===== src/rtl/display_tx_buf.sv =====
// rtl/display_tx_buf.sv - CPU character FIFO feeding an 8N1 UART transmitter.
// Optional macro DISP_CRLF_EN expands an LF write into CR followed by LF.
module display_tx_buf #(
    parameter int DEPTH        = 16,
    parameter int CLKS_PER_BIT = 868
) (
    input  logic       clk,
    input  logic       reset,
    input  logic       DISP_write_en,
    input  logic [6:0] DISP_data,
    input  logic       DISP_clear,
    output logic       DISP_status,
    output logic       buf_empty,
    output logic       buf_full,
    output logic       tx_busy,
    output logic       tx_out
);

    localparam int AW = $clog2(DEPTH);
    localparam int CW = AW + 1;
    localparam int TW = $clog2(CLKS_PER_BIT);

    localparam logic [1:0] S_IDLE  = 2'd0;
    localparam logic [1:0] S_START = 2'd1;
    localparam logic [1:0] S_DATA  = 2'd2;
    localparam logic [1:0] S_STOP  = 2'd3;

    logic [7:0]    mem [DEPTH];
    logic [AW-1:0] rd_ptr;
    logic [AW-1:0] wr_ptr;
    logic [CW-1:0] count;

    logic [1:0]    state;
    logic [TW-1:0] timer;
    logic [2:0]    bit_idx;
    logic [7:0]    shift;

    logic          push;
    logic          pop;
    logic [7:0]    push_data;
    logic          bit_done;

    assign buf_empty = (count == '0);
    assign buf_full  = (count == CW'(DEPTH));
    assign tx_busy   = (state != S_IDLE);
    assign bit_done  = (timer == TW'(CLKS_PER_BIT - 1));

    // A software clear outranks the serializer's pop so nothing starts from a flushed FIFO.
    assign pop = (state == S_IDLE) && !buf_empty && !DISP_clear;

`ifdef DISP_CRLF_EN
    logic lf_pending;
    logic lf_accept;
    logic two_free;

    assign two_free    = (count <= CW'(DEPTH - 2));
    assign DISP_status = !lf_pending && two_free;

    // The LF write reserves two slots up front, so the deferred LF push always fits.
    always_comb begin
        push      = 1'b0;
        push_data = {1'b0, DISP_data};
        lf_accept = 1'b0;
        if (!DISP_clear) begin
            if (lf_pending) begin
                push      = 1'b1;
                push_data = 8'h0A;
            end else if (DISP_write_en) begin
                if (DISP_data == 7'h0A) begin
                    if (two_free) begin
                        push      = 1'b1;
                        push_data = 8'h0D;
                        lf_accept = 1'b1;
                    end
                end else if (!buf_full || pop) begin
                    push = 1'b1;
                end
            end
        end
    end

    always_ff @(posedge clk) begin
        if (reset || DISP_clear) begin
            lf_pending <= 1'b0;
        end else begin
            lf_pending <= lf_accept;
        end
    end
`else
    assign push        = DISP_write_en && !DISP_clear && (!buf_full || pop);
    assign push_data   = {1'b0, DISP_data};
    assign DISP_status = !buf_full;
`endif

    always_ff @(posedge clk) begin
        if (push) begin
            mem[wr_ptr] <= push_data;
        end
    end

    always_ff @(posedge clk) begin
        if (reset || DISP_clear) begin
            rd_ptr <= '0;
            wr_ptr <= '0;
            count  <= '0;
        end else begin
            if (push) begin
                wr_ptr <= wr_ptr + AW'(1);
            end
            if (pop) begin
                rd_ptr <= rd_ptr + AW'(1);
            end
            case ({push, pop})
                2'b10:   count <= count + CW'(1);
                2'b01:   count <= count - CW'(1);
                default: count <= count;
            endcase
        end
    end

    // tx_out is loaded with the level of the state being entered, keeping the line registered.
    always_ff @(posedge clk) begin
        if (reset) begin
            state   <= S_IDLE;
            timer   <= '0;
            bit_idx <= '0;
            shift   <= '0;
            tx_out  <= 1'b1;
        end else begin
            case (state)
                S_IDLE: begin
                    tx_out <= 1'b1;
                    if (pop) begin
                        shift  <= mem[rd_ptr];
                        state  <= S_START;
                        timer  <= '0;
                        tx_out <= 1'b0;
                    end
                end
                S_START: begin
                    if (bit_done) begin
                        state   <= S_DATA;
                        timer   <= '0;
                        bit_idx <= '0;
                        tx_out  <= shift[0];
                    end else begin
                        timer <= timer + TW'(1);
                    end
                end
                S_DATA: begin
                    if (bit_done) begin
                        timer <= '0;
                        if (bit_idx == 3'd7) begin
                            state  <= S_STOP;
                            tx_out <= 1'b1;
                        end else begin
                            bit_idx <= bit_idx + 3'd1;
                            tx_out  <= shift[bit_idx + 3'd1];
                        end
                    end else begin
                        timer <= timer + TW'(1);
                    end
                end
                S_STOP: begin
                    if (bit_done) begin
                        state  <= S_IDLE;
                        timer  <= '0;
                        tx_out <= 1'b1;
                    end else begin
                        timer <= timer + TW'(1);
                    end
                end
                default: begin
                    state  <= S_IDLE;
                    timer  <= '0;
                    tx_out <= 1'b1;
                end
            endcase
        end
    end

endmodule


===== config.mk =====
export PLATFORM = asap7
export DESIGN_NAME = display_tx_buf
export DESIGN_NICKNAME = d
export VERILOG_FILES = /design/src/rtl/display_tx_buf.sv
export SDC_FILE = /design/constraint.sdc
export NUM_CORES = 1
export LEC_CHECK = 0
export ABC_CLOCK_PERIOD_IN_PS = 350
export BUFFER_PORTS_ARGS = -buffer_cell BUFx2_ASAP7_75t_R
export CAP_MARGIN = 5
export CORE_MARGIN = 1
export CORE_UTILIZATION = 50
export CORNER = TC
export CTS_BUF_LIST = BUFx4_ASAP7_75t_R BUFx8_ASAP7_75t_R
export CTS_CLUSTER_DIAMETER = 25
export DETAILED_ROUTE_END_ITERATION = 10
export PLACE_DENSITY = 0.83
export SLEW_MARGIN = 20
export SYNTH_ARGS = -nofsm -noshare
export SYNTH_HDL_FRONTEND = slang
export SYNTH_SLANG_ARGS = --single-unit

===== constraint.sdc =====
# times in ps, capacitances in fF
create_clock -name clk -period 350 [get_ports clk]
set_clock_uncertainty 15 [all_clocks]
set_input_delay 0 -clock clk [delete_from_list [all_inputs] [get_ports clk]]
set_output_delay 0 -clock clk [all_outputs]
set_load 0.5 [all_outputs]

==> metrics.md, run 1 <==
| Metric | Value |
|---|---|
| Highest-delay cell along the critical path | DFFHQNx1 |
| Cells after Synth | 812 |
| Clk buf depth | 2 |
| DRT M2 WL | 774 microns |
| First drt pass iteration count | 4 |
| Final slew viol count | 0 |
| RSZ-0062 raised after global routing | no |
| CP Launch Point | count[3] |
| Slowest Stage Delay on Critical Path | 57 ps |
| H-Tree Depth | 4 |
| Tot GR Track Use | 0.0860 |
| Setup_tns | 0 ps |
| Maximum clock frequency | 2950 MHz |
| Fillcell total | 1,042 |
| Min-delay worst type | input pin to register |
| Cell mode on critical path | BUFx3 |
| Area grow syn2layout | 8.58% |
| Gr ovfl total | 0 |
| WP data arrival | 391 ps |
| ANT cells | 0 |
| First-pass GRT wire length | 3120 microns |
| Hpwl dp | 1210 microns |
| Vias in the first global route | 6,506 |
| Seq/Total Area, Yosys | 0.401 |
| Final setup vio count | 0 |
| Stages on the worst setup path | 8 |
| Tmin final | 339 ps |
| CP Class | register to register |
| DR WL M3 | 965 microns |
| Via count | 7,060 |
| Inst Count DP | 902 |
| Die Height | 16.7 microns |
| CTS buffer count | 17 |
| Core box area | 213 sq um |
| DRT antenna net count | 0 |
| Crit path required time | 402 ps |
| Syn Std Cell Area | 108 sq um |
| Vias per cell | 7.21 |
| Clock sinks | 148 |
| Synth Warn # | 1 |
| Starting Density | 0.505 |
| Worst vdd ir | 3770 uV |
| Worst Setup EP | mem[14][4] |
| Critical path capture point type | register |
| Top Family by Delay on Critical Path | buffers and inverters |
| Relative slew slack | 0.615 |
| Depth of the worst register-to-register path | 8 |
| Reg-to-reg slack, setup | 11 ps |
| Pin count of the biggest net entering global routing | 54 |
| DRT Wirelength | 1910 microns |
| Syn Nets | 825 |
| Period utilization | 0.970 |
| Clock latency on the worst-skew pair | 81 ps |
| Max Fanout on Critical Path | 16 |
| Final Hold Vio Count | 0 |
| Clock Pin Slew Worst Setup and Hold Paths | 17 ps |
| CP cell instances | BUFx3, AND4x2, AND3x1, BUFx6f, OR3x1, BUFx3, OA21x2, BUFx2 |
| Std-Cell Rows | 54 |
| CTS tree | built |
| Post-cts gate resize count | 0 |
| DRC errors left | 0 |
| Top Ports | 16 |
| Die width | 16.7 microns |
| Leak | 111 nW |
| RePlAce Congestion | 0.563 |
| Slew of the pin with the lowest slew margin | 123 ps |
| WL per Instance | 1.95 microns |
| Clk Tree Root Cell | BUFx4 |
| Die Area | 278 sq um |
| Reg2reg end | mem[14][4] |
| M4 wire length | 140 microns |
| Status | completed |
| Layout Cells excl Fill | 979 |
| Iter 0 DRT Violations | 195 |
| # port buffers | 15 |
| Yosys reg bits | 148 |
| Share of layout cells above drive strength 1 | 0.406 |
| CP bufs+invs | 4 |
| Worst flop-to-flop path startpoint | count[3] |
| Mapped Avg Cell Area | 0.133 sq um |
| Crit path launch type | register |
| Max Cap Violations | 0 |
| Cell variety after synth | 41 |
| Final nets | 871 |
| Pwr dens | 9750 nW/um^2 |
cell usage in the layout (no fill, tap or decap), drive strengths merged:
master / count
AND2: 52
AND3: 14
AND4: 6
AND5: 3
AO21: 63
AO211: 1
AO221: 8
AOI21: 20
AOI22: 6
AOI221: 1
BUF: 107
CKINVDC: 1
DFFHQN: 148
FA: 2
INV: 62
NAND2: 123
NAND3: 1
NOR2: 22
NOR3: 5
OA21: 114
OA211: 30
OA221: 1
OA31: 8
OAI21: 16
OR2: 7
OR3: 24
OR4: 16
OR5: 2
XNOR2: 6
XOR2: 2
per-stage QoR:
| stage | hold WS (ps) | setup WS, ps | power [mW] | instance area (sq um) | util |
|---|---|---|---|---|---|
| finish | 2.93 | 10.6 | 1.14 | 117 | 0.548 |
| floorplan | -7.94 | 6.66 | 0.720 | 108 | - |
| global placement | 34.6 | 23.5 | 0.734 | 109 | 0.510 |
| detailed placement | 35.1 | 16.6 | 0.735 | 109 | 0.510 |
| global route | 1.65 | 2.44 | 1.17 | 117 | 0.548 |
| CTS | 2.10 | 12.9 | 1.14 | 117 | 0.548 |
cells in the mapped netlist:
cell | count | share of area
OA31x2 | 8 | 0.016
NOR2x1 | 22 | 0.018
OAI21x1 | 16 | 0.017
OR4x2 | 2 | 0.0022
BUFx4f | 1 | 0.0011
AND2x4 | 1 | 0.0014
AOI22x1 | 6 | 0.0081
OR4x1 | 14 | 0.013
OA211x2 | 30 | 0.032
AND4x1 | 5 | 0.0047
INVx2 | 1 | 0.00054
AND5x1 | 2 | 0.0022
AO221x1 | 8 | 0.011
BUFx6f | 12 | 0.016
NOR3x1 | 2 | 0.0030
OR5x1 | 2 | 0.0022
OR3x2 | 5 | 0.0047
AOI21x1 | 20 | 0.022
AND4x2 | 1 | 0.0011
AO211x2 | 1 | 0.0022
NAND2x1 | 123 | 0.10
INVx3 | 1 | 0.00068
OR2x2 | 7 | 0.0057
NAND3x1 | 1 | 0.0015
AND5x2 | 1 | 0.0027
INVx1 | 51 | 0.021
AND3x1 | 14 | 0.011
OA21x2 | 114 | 0.11
NOR3x2 | 3 | 0.0081
AOI221x1 | 1 | 0.0019
AO21x1 | 63 | 0.051
OR3x1 | 19 | 0.015
OA221x2 | 1 | 0.0022
XNOR2x2 | 6 | 0.0089
XOR2x2 | 2 | 0.0030
FAx1 | 2 | 0.0038
BUFx2 | 31 | 0.021
BUFx3 | 13 | 0.011
DFFHQNx1 | 148 | 0.40
AND2x2 | 51 | 0.041
BUFx12f | 1 | 0.0024
timing repair:
item                                    4_1_cts  5_1_grt
setup buffers                                 0        1
endpoints found under the hold margin       142        0
endpoints found under the setup margin        0        1
hold buffers                                 44        0
power breakdown:
group	internal, mW	switching (mW)
registers	0.543	0.0238
logic	0.0924	0.0703
clock network	0.215	0.195
total	0.851	0.289
per-layer routing:
layer / global-route usage / up-vias / share of wire
M1: - / 2856 / -
M2: 0.205 / 3885 / 0.41
M3: 0.174 / 288 / 0.51
M4: 0.0206 / 31 / 0.073
M5: 0.0180 / 0 / 0.015
M6: 0 / 0 / 0
M7: 0 / - / 0
cells by family after synthesis:
group                      after synthesis  share of synthesized area
AOI/OAI and AO/OA                      268                      0.272
xor gates and xnor gates                 8                     0.0119
adders and majority gates                2                    0.00379
buffers and inverters                  111                     0.0732
DFF                                    148                      0.401
and+or+nand+nor                        275                      0.239
sequential cells by signal, indices dropped and copies added (netlist names):
name,flops
bit_idx,3
count,5
mem,112
rd_ptr,4
shift,7
state,2
timer,10
tx_out,1
wr_ptr,4
tightest hold or removal path, stage by stage:
cell and delay [ps]:
BUFx2 13, BUFx2 15, BUFx2 16, BUFx2 19, OR4x1 15, OA21x2 17
area by class of cell:
cell class | count | area, sq um | share of cell area
clock inverter | 10 | 1.08 | 0.00922
multi-input combinational | 553 | 56.8 | 0.486
inverter | 53 | 2.36 | 0.0202
timing repair buffer | 85 | 6.69 | 0.0572
sequential | 148 | 43.2 | 0.369
tap | 108 | 3.15 | 0.0269
clock buffer | 22 | 3.70 | 0.0317
how the worst min path moves through the flow:
| stage | slack [ps] | to | cells past startpoint | start |
|---|---|---|---|---|
| 6_report | 3 | mem[9][0] | 6 | DISP_data[0] |
| 5_1_grt | 2 | wr_ptr[0] | 6 | DISP_write_en |
| 4_1_cts | 2 | mem[9][0] | 6 | DISP_data[0] |
| 3_5_place_dp | 35 | timer[3] | 2 | reset |
| 3_3_place_gp | 35 | timer[1] | 2 | reset |
| 2_1_floorplan | -8 | mem[1][4] | 2 | DISP_data[4] |
No activity file was read; power rests on OpenSTA's default activity.
==> run 2, diff against run 1 <==
- BUFFER_PORTS_ARGS: -buffer_cell BUFx2_ASAP7_75t_R -> not set
- DONT_BUFFER_PORTS: not set -> 1
- PLACE_DENSITY: 0.83 -> 0.82
==> run 2 against run 1 <==
Effect of this change: die area unchanged; highest routed layer unchanged; global-route usage increased by 0.29 points; via count increased by 1.0%; critical path type unchanged; maximum frequency decreased by 1.0%; clock power decreased by 1%; sequential cell count unchanged; largest power group unchanged; cell area decreased by 0.19%; sequential share of layout area increased by 0.069 points; wire length increased by 2.5%; hold slack got worse by 0.081 ps.
==> metrics.md, run 2 (synthesis results as in run 1) <==
| Metric | Value |
|---|---|
| First-pass GRT wire length | 3210 microns (+2.9%) |
| Clk Tree Root Cell | BUFx4 |
| Final nets | 871 (unchanged) |
| H-Tree Depth | 4 (unchanged) |
| Slew of the pin with the lowest slew margin | 123 ps (-0.262 ps) |
| Final setup vio count | 0 (unchanged) |
| Worst vdd ir | 3520 uV (-6.7%) |
| Power consumption | 1.14 mW (-0.43%) |
| Critical path capture point type | register |
| Iter 0 DRT Violations | 143 (-27%) |
| Max Cap Violations | 0 (unchanged) |
| Clock latency on the worst-skew pair | 81 ps (about the same) |
| CP bufs+invs | 4 (unchanged) |
| Via count | 7,134 (+1.0%) |
| Die Area | 278 sq um (unchanged) |
| Clock Pin Slew Worst Setup and Hold Paths | 18 ps (about the same) |
| Clk buf depth | 2 (unchanged) |
| # port buffers | 0 (-15) |
| CTS tree | built |
| Inst Count DP | 887 (-1.7%) |
| Max FFs per register | 112 (unchanged) |
| Final slew viol count | 0 (unchanged) |
| CP cell instances | AND2x4, INVx2, AND3x1, BUFx6f, OR3x1, BUFx3, NAND2x1, OA21x2, BUFx2 |
| Gr ovfl total | 0 (unchanged) |
| Vias per cell | 7.29 (+1.2%) |
| Final Cell Area | 117 sq um (-0.19%) |
| RePlAce Congestion | 0.570 (+1.2%) |
| DRT antenna net count | 0 (unchanged) |
| Placed inst area | 108 sq um (-1.1%) |
| Largest regs | mem: 112 flops, timer: 10 flops, shift: 7 flops |
| Period utilization | 0.980 (+0.00976) |
| First drt pass iteration count | 6 (+2) |
| Status | completed |
| Core box area | 213 sq um (unchanged) |
| Slowest Stage Delay on Critical Path | 68 ps (+11 ps) |
| DRC errors left | 0 (unchanged) |
| RSZ-0062 raised after global routing | no |
| Reg with most FFs | mem |
| Tot GR Track Use | 0.0889 (+0.00286) |
| Commonest cells after routing, fill and taps aside | DFFHQNx1, NAND2x1, OA21x2 |
| Starting Density | 0.505 (unchanged) |
| Worst hold slack | 2.85 ps (-0.0811 ps) |
| CTS buffer count | 17 (unchanged) |
| Relative slew slack | 0.615 (+0.000819) |
| DRT Wirelength | 1960 microns (+2.5%) |
| Max Fanout on Critical Path | 27 (+11) |
| Crit path required time | 403 ps (about the same) |
| Area grow syn2layout | 8.38% |
| Vias in the first global route | 6,547 (+0.63%) |
| Hpwl dp | 1270 microns (+5.1%) |
| Pin count of the biggest net entering global routing | 32 (-41%) |
| Layout Cells excl Fill | 978 (-0.10%) |
| Min-delay worst type | input pin to register |
| Share of layout cells above drive strength 1 | 0.406 (-0.000682) |
| Die Height | 16.7 microns (unchanged) |
| Crit path launch type | register |
| Std-Cell Rows | 54 (unchanged) |
| Top Family by Delay on Critical Path | simple AND/OR/NAND/NOR gates |
| CP Class | register to register |
| Maximum clock frequency | 2920 MHz (-1.0%) |
| Leak | 110 nW (-0.38%) |
| Highest-delay cell along the critical path | DFFHQNx1 |
| Most common cell after layout, fill and taps aside | DFFHQNx1 |
| Fillcell total | 1,019 (-2.2%) |
| Tmin final | 343 ps (+3.42 ps) |
| Clock sinks | 148 (unchanged) |
| Pwr dens | 9730 nW/um^2 (-0.25%) |
| ANT cells | 0 (unchanged) |
| WP data arrival | 396 ps (+4 ps) |
| Top Ports | 16 (unchanged) |
| Setup_tns | 0 ps (unchanged) |
| WL per Instance | 2.00 microns (+2.6%) |
| Die width | 16.7 microns (unchanged) |
| Final Hold Vio Count | 0 (unchanged) |
run 2: cell count changes in the layout (fill, tap and decap cells not counted):
cell,previous run,this run
INVx4,3,2
BUFx6f,2,1
BUFx2,59,60
INVx5,0,2
INVx2,3,1
INVx6,2,1
INVx3,3,5
BUFx8,20,19
run 2: path summary, 6_finish.rpt:
kind | start | endpoint | slack, ps | cells after the start
max | state[0] | mem[12][4] | 7 | 9
max reg2reg | state[0] | mem[12][4] | 7 | 9
min reg2reg | mem[1][4] | mem[1][4] | 38 | 1
min | DISP_clear | wr_ptr[3] | 3 | 5
run 2: what timing repair did:
action                    CTS  global route
hold buffers               60             0
gates resized for setup     0             0
setup buffers               0             0
hold endpoints to repair  148             0
run 2: metal layers:
metal | wire [microns] | track usage | vias up
M3 | 1000 | 0.183 | 328
M7 | 0 | 0 | -
M5 | 31 | 0.0187 | 0
M6 | 0 | 0 | 0
M4 | 156 | 0.0255 | 35
M2 | 770 | 0.204 | 3916
M1 | - | - | 2855
run 2: report_power, final:
group | total, mW | leakage [nW] | switching, mW | internal (mW)
logic | 0.163 | 71.5 | 0.0706 | 0.0925
registers | 0.567 | 32.7 | 0.0241 | 0.543
clock network | 0.405 | 5.84 | 0.198 | 0.207
run 2: layout make-up:
class,count,area (sq um),share of cell area
Inverter,53,2.36,0.0202
Clock buffer,21,3.53,0.0302
Sequential cell,148,43.2,0.370
Tap cell,108,3.15,0.0270
Multi-Input combinational cell,553,56.8,0.487
Clock inverter,10,1.11,0.00949
Timing Repair Buffer,85,6.62,0.0567
run 2: through the flow:
step,util,setup slack [ps]
2_1_floorplan,-,6.66
3_3_place_gp,0.505,19.3
3_5_place_dp,0.505,17.0
4_1_cts,0.547,14.6
5_1_grt,0.547,0.291
6_report,0.547,7.17
run 2: tightest hold or removal path, delay by kind of cell:
kind / cells / cell delay (ps)
simple gates: 2 / 53
buf+inv: 2 / 45
compound gates: 1 / 11
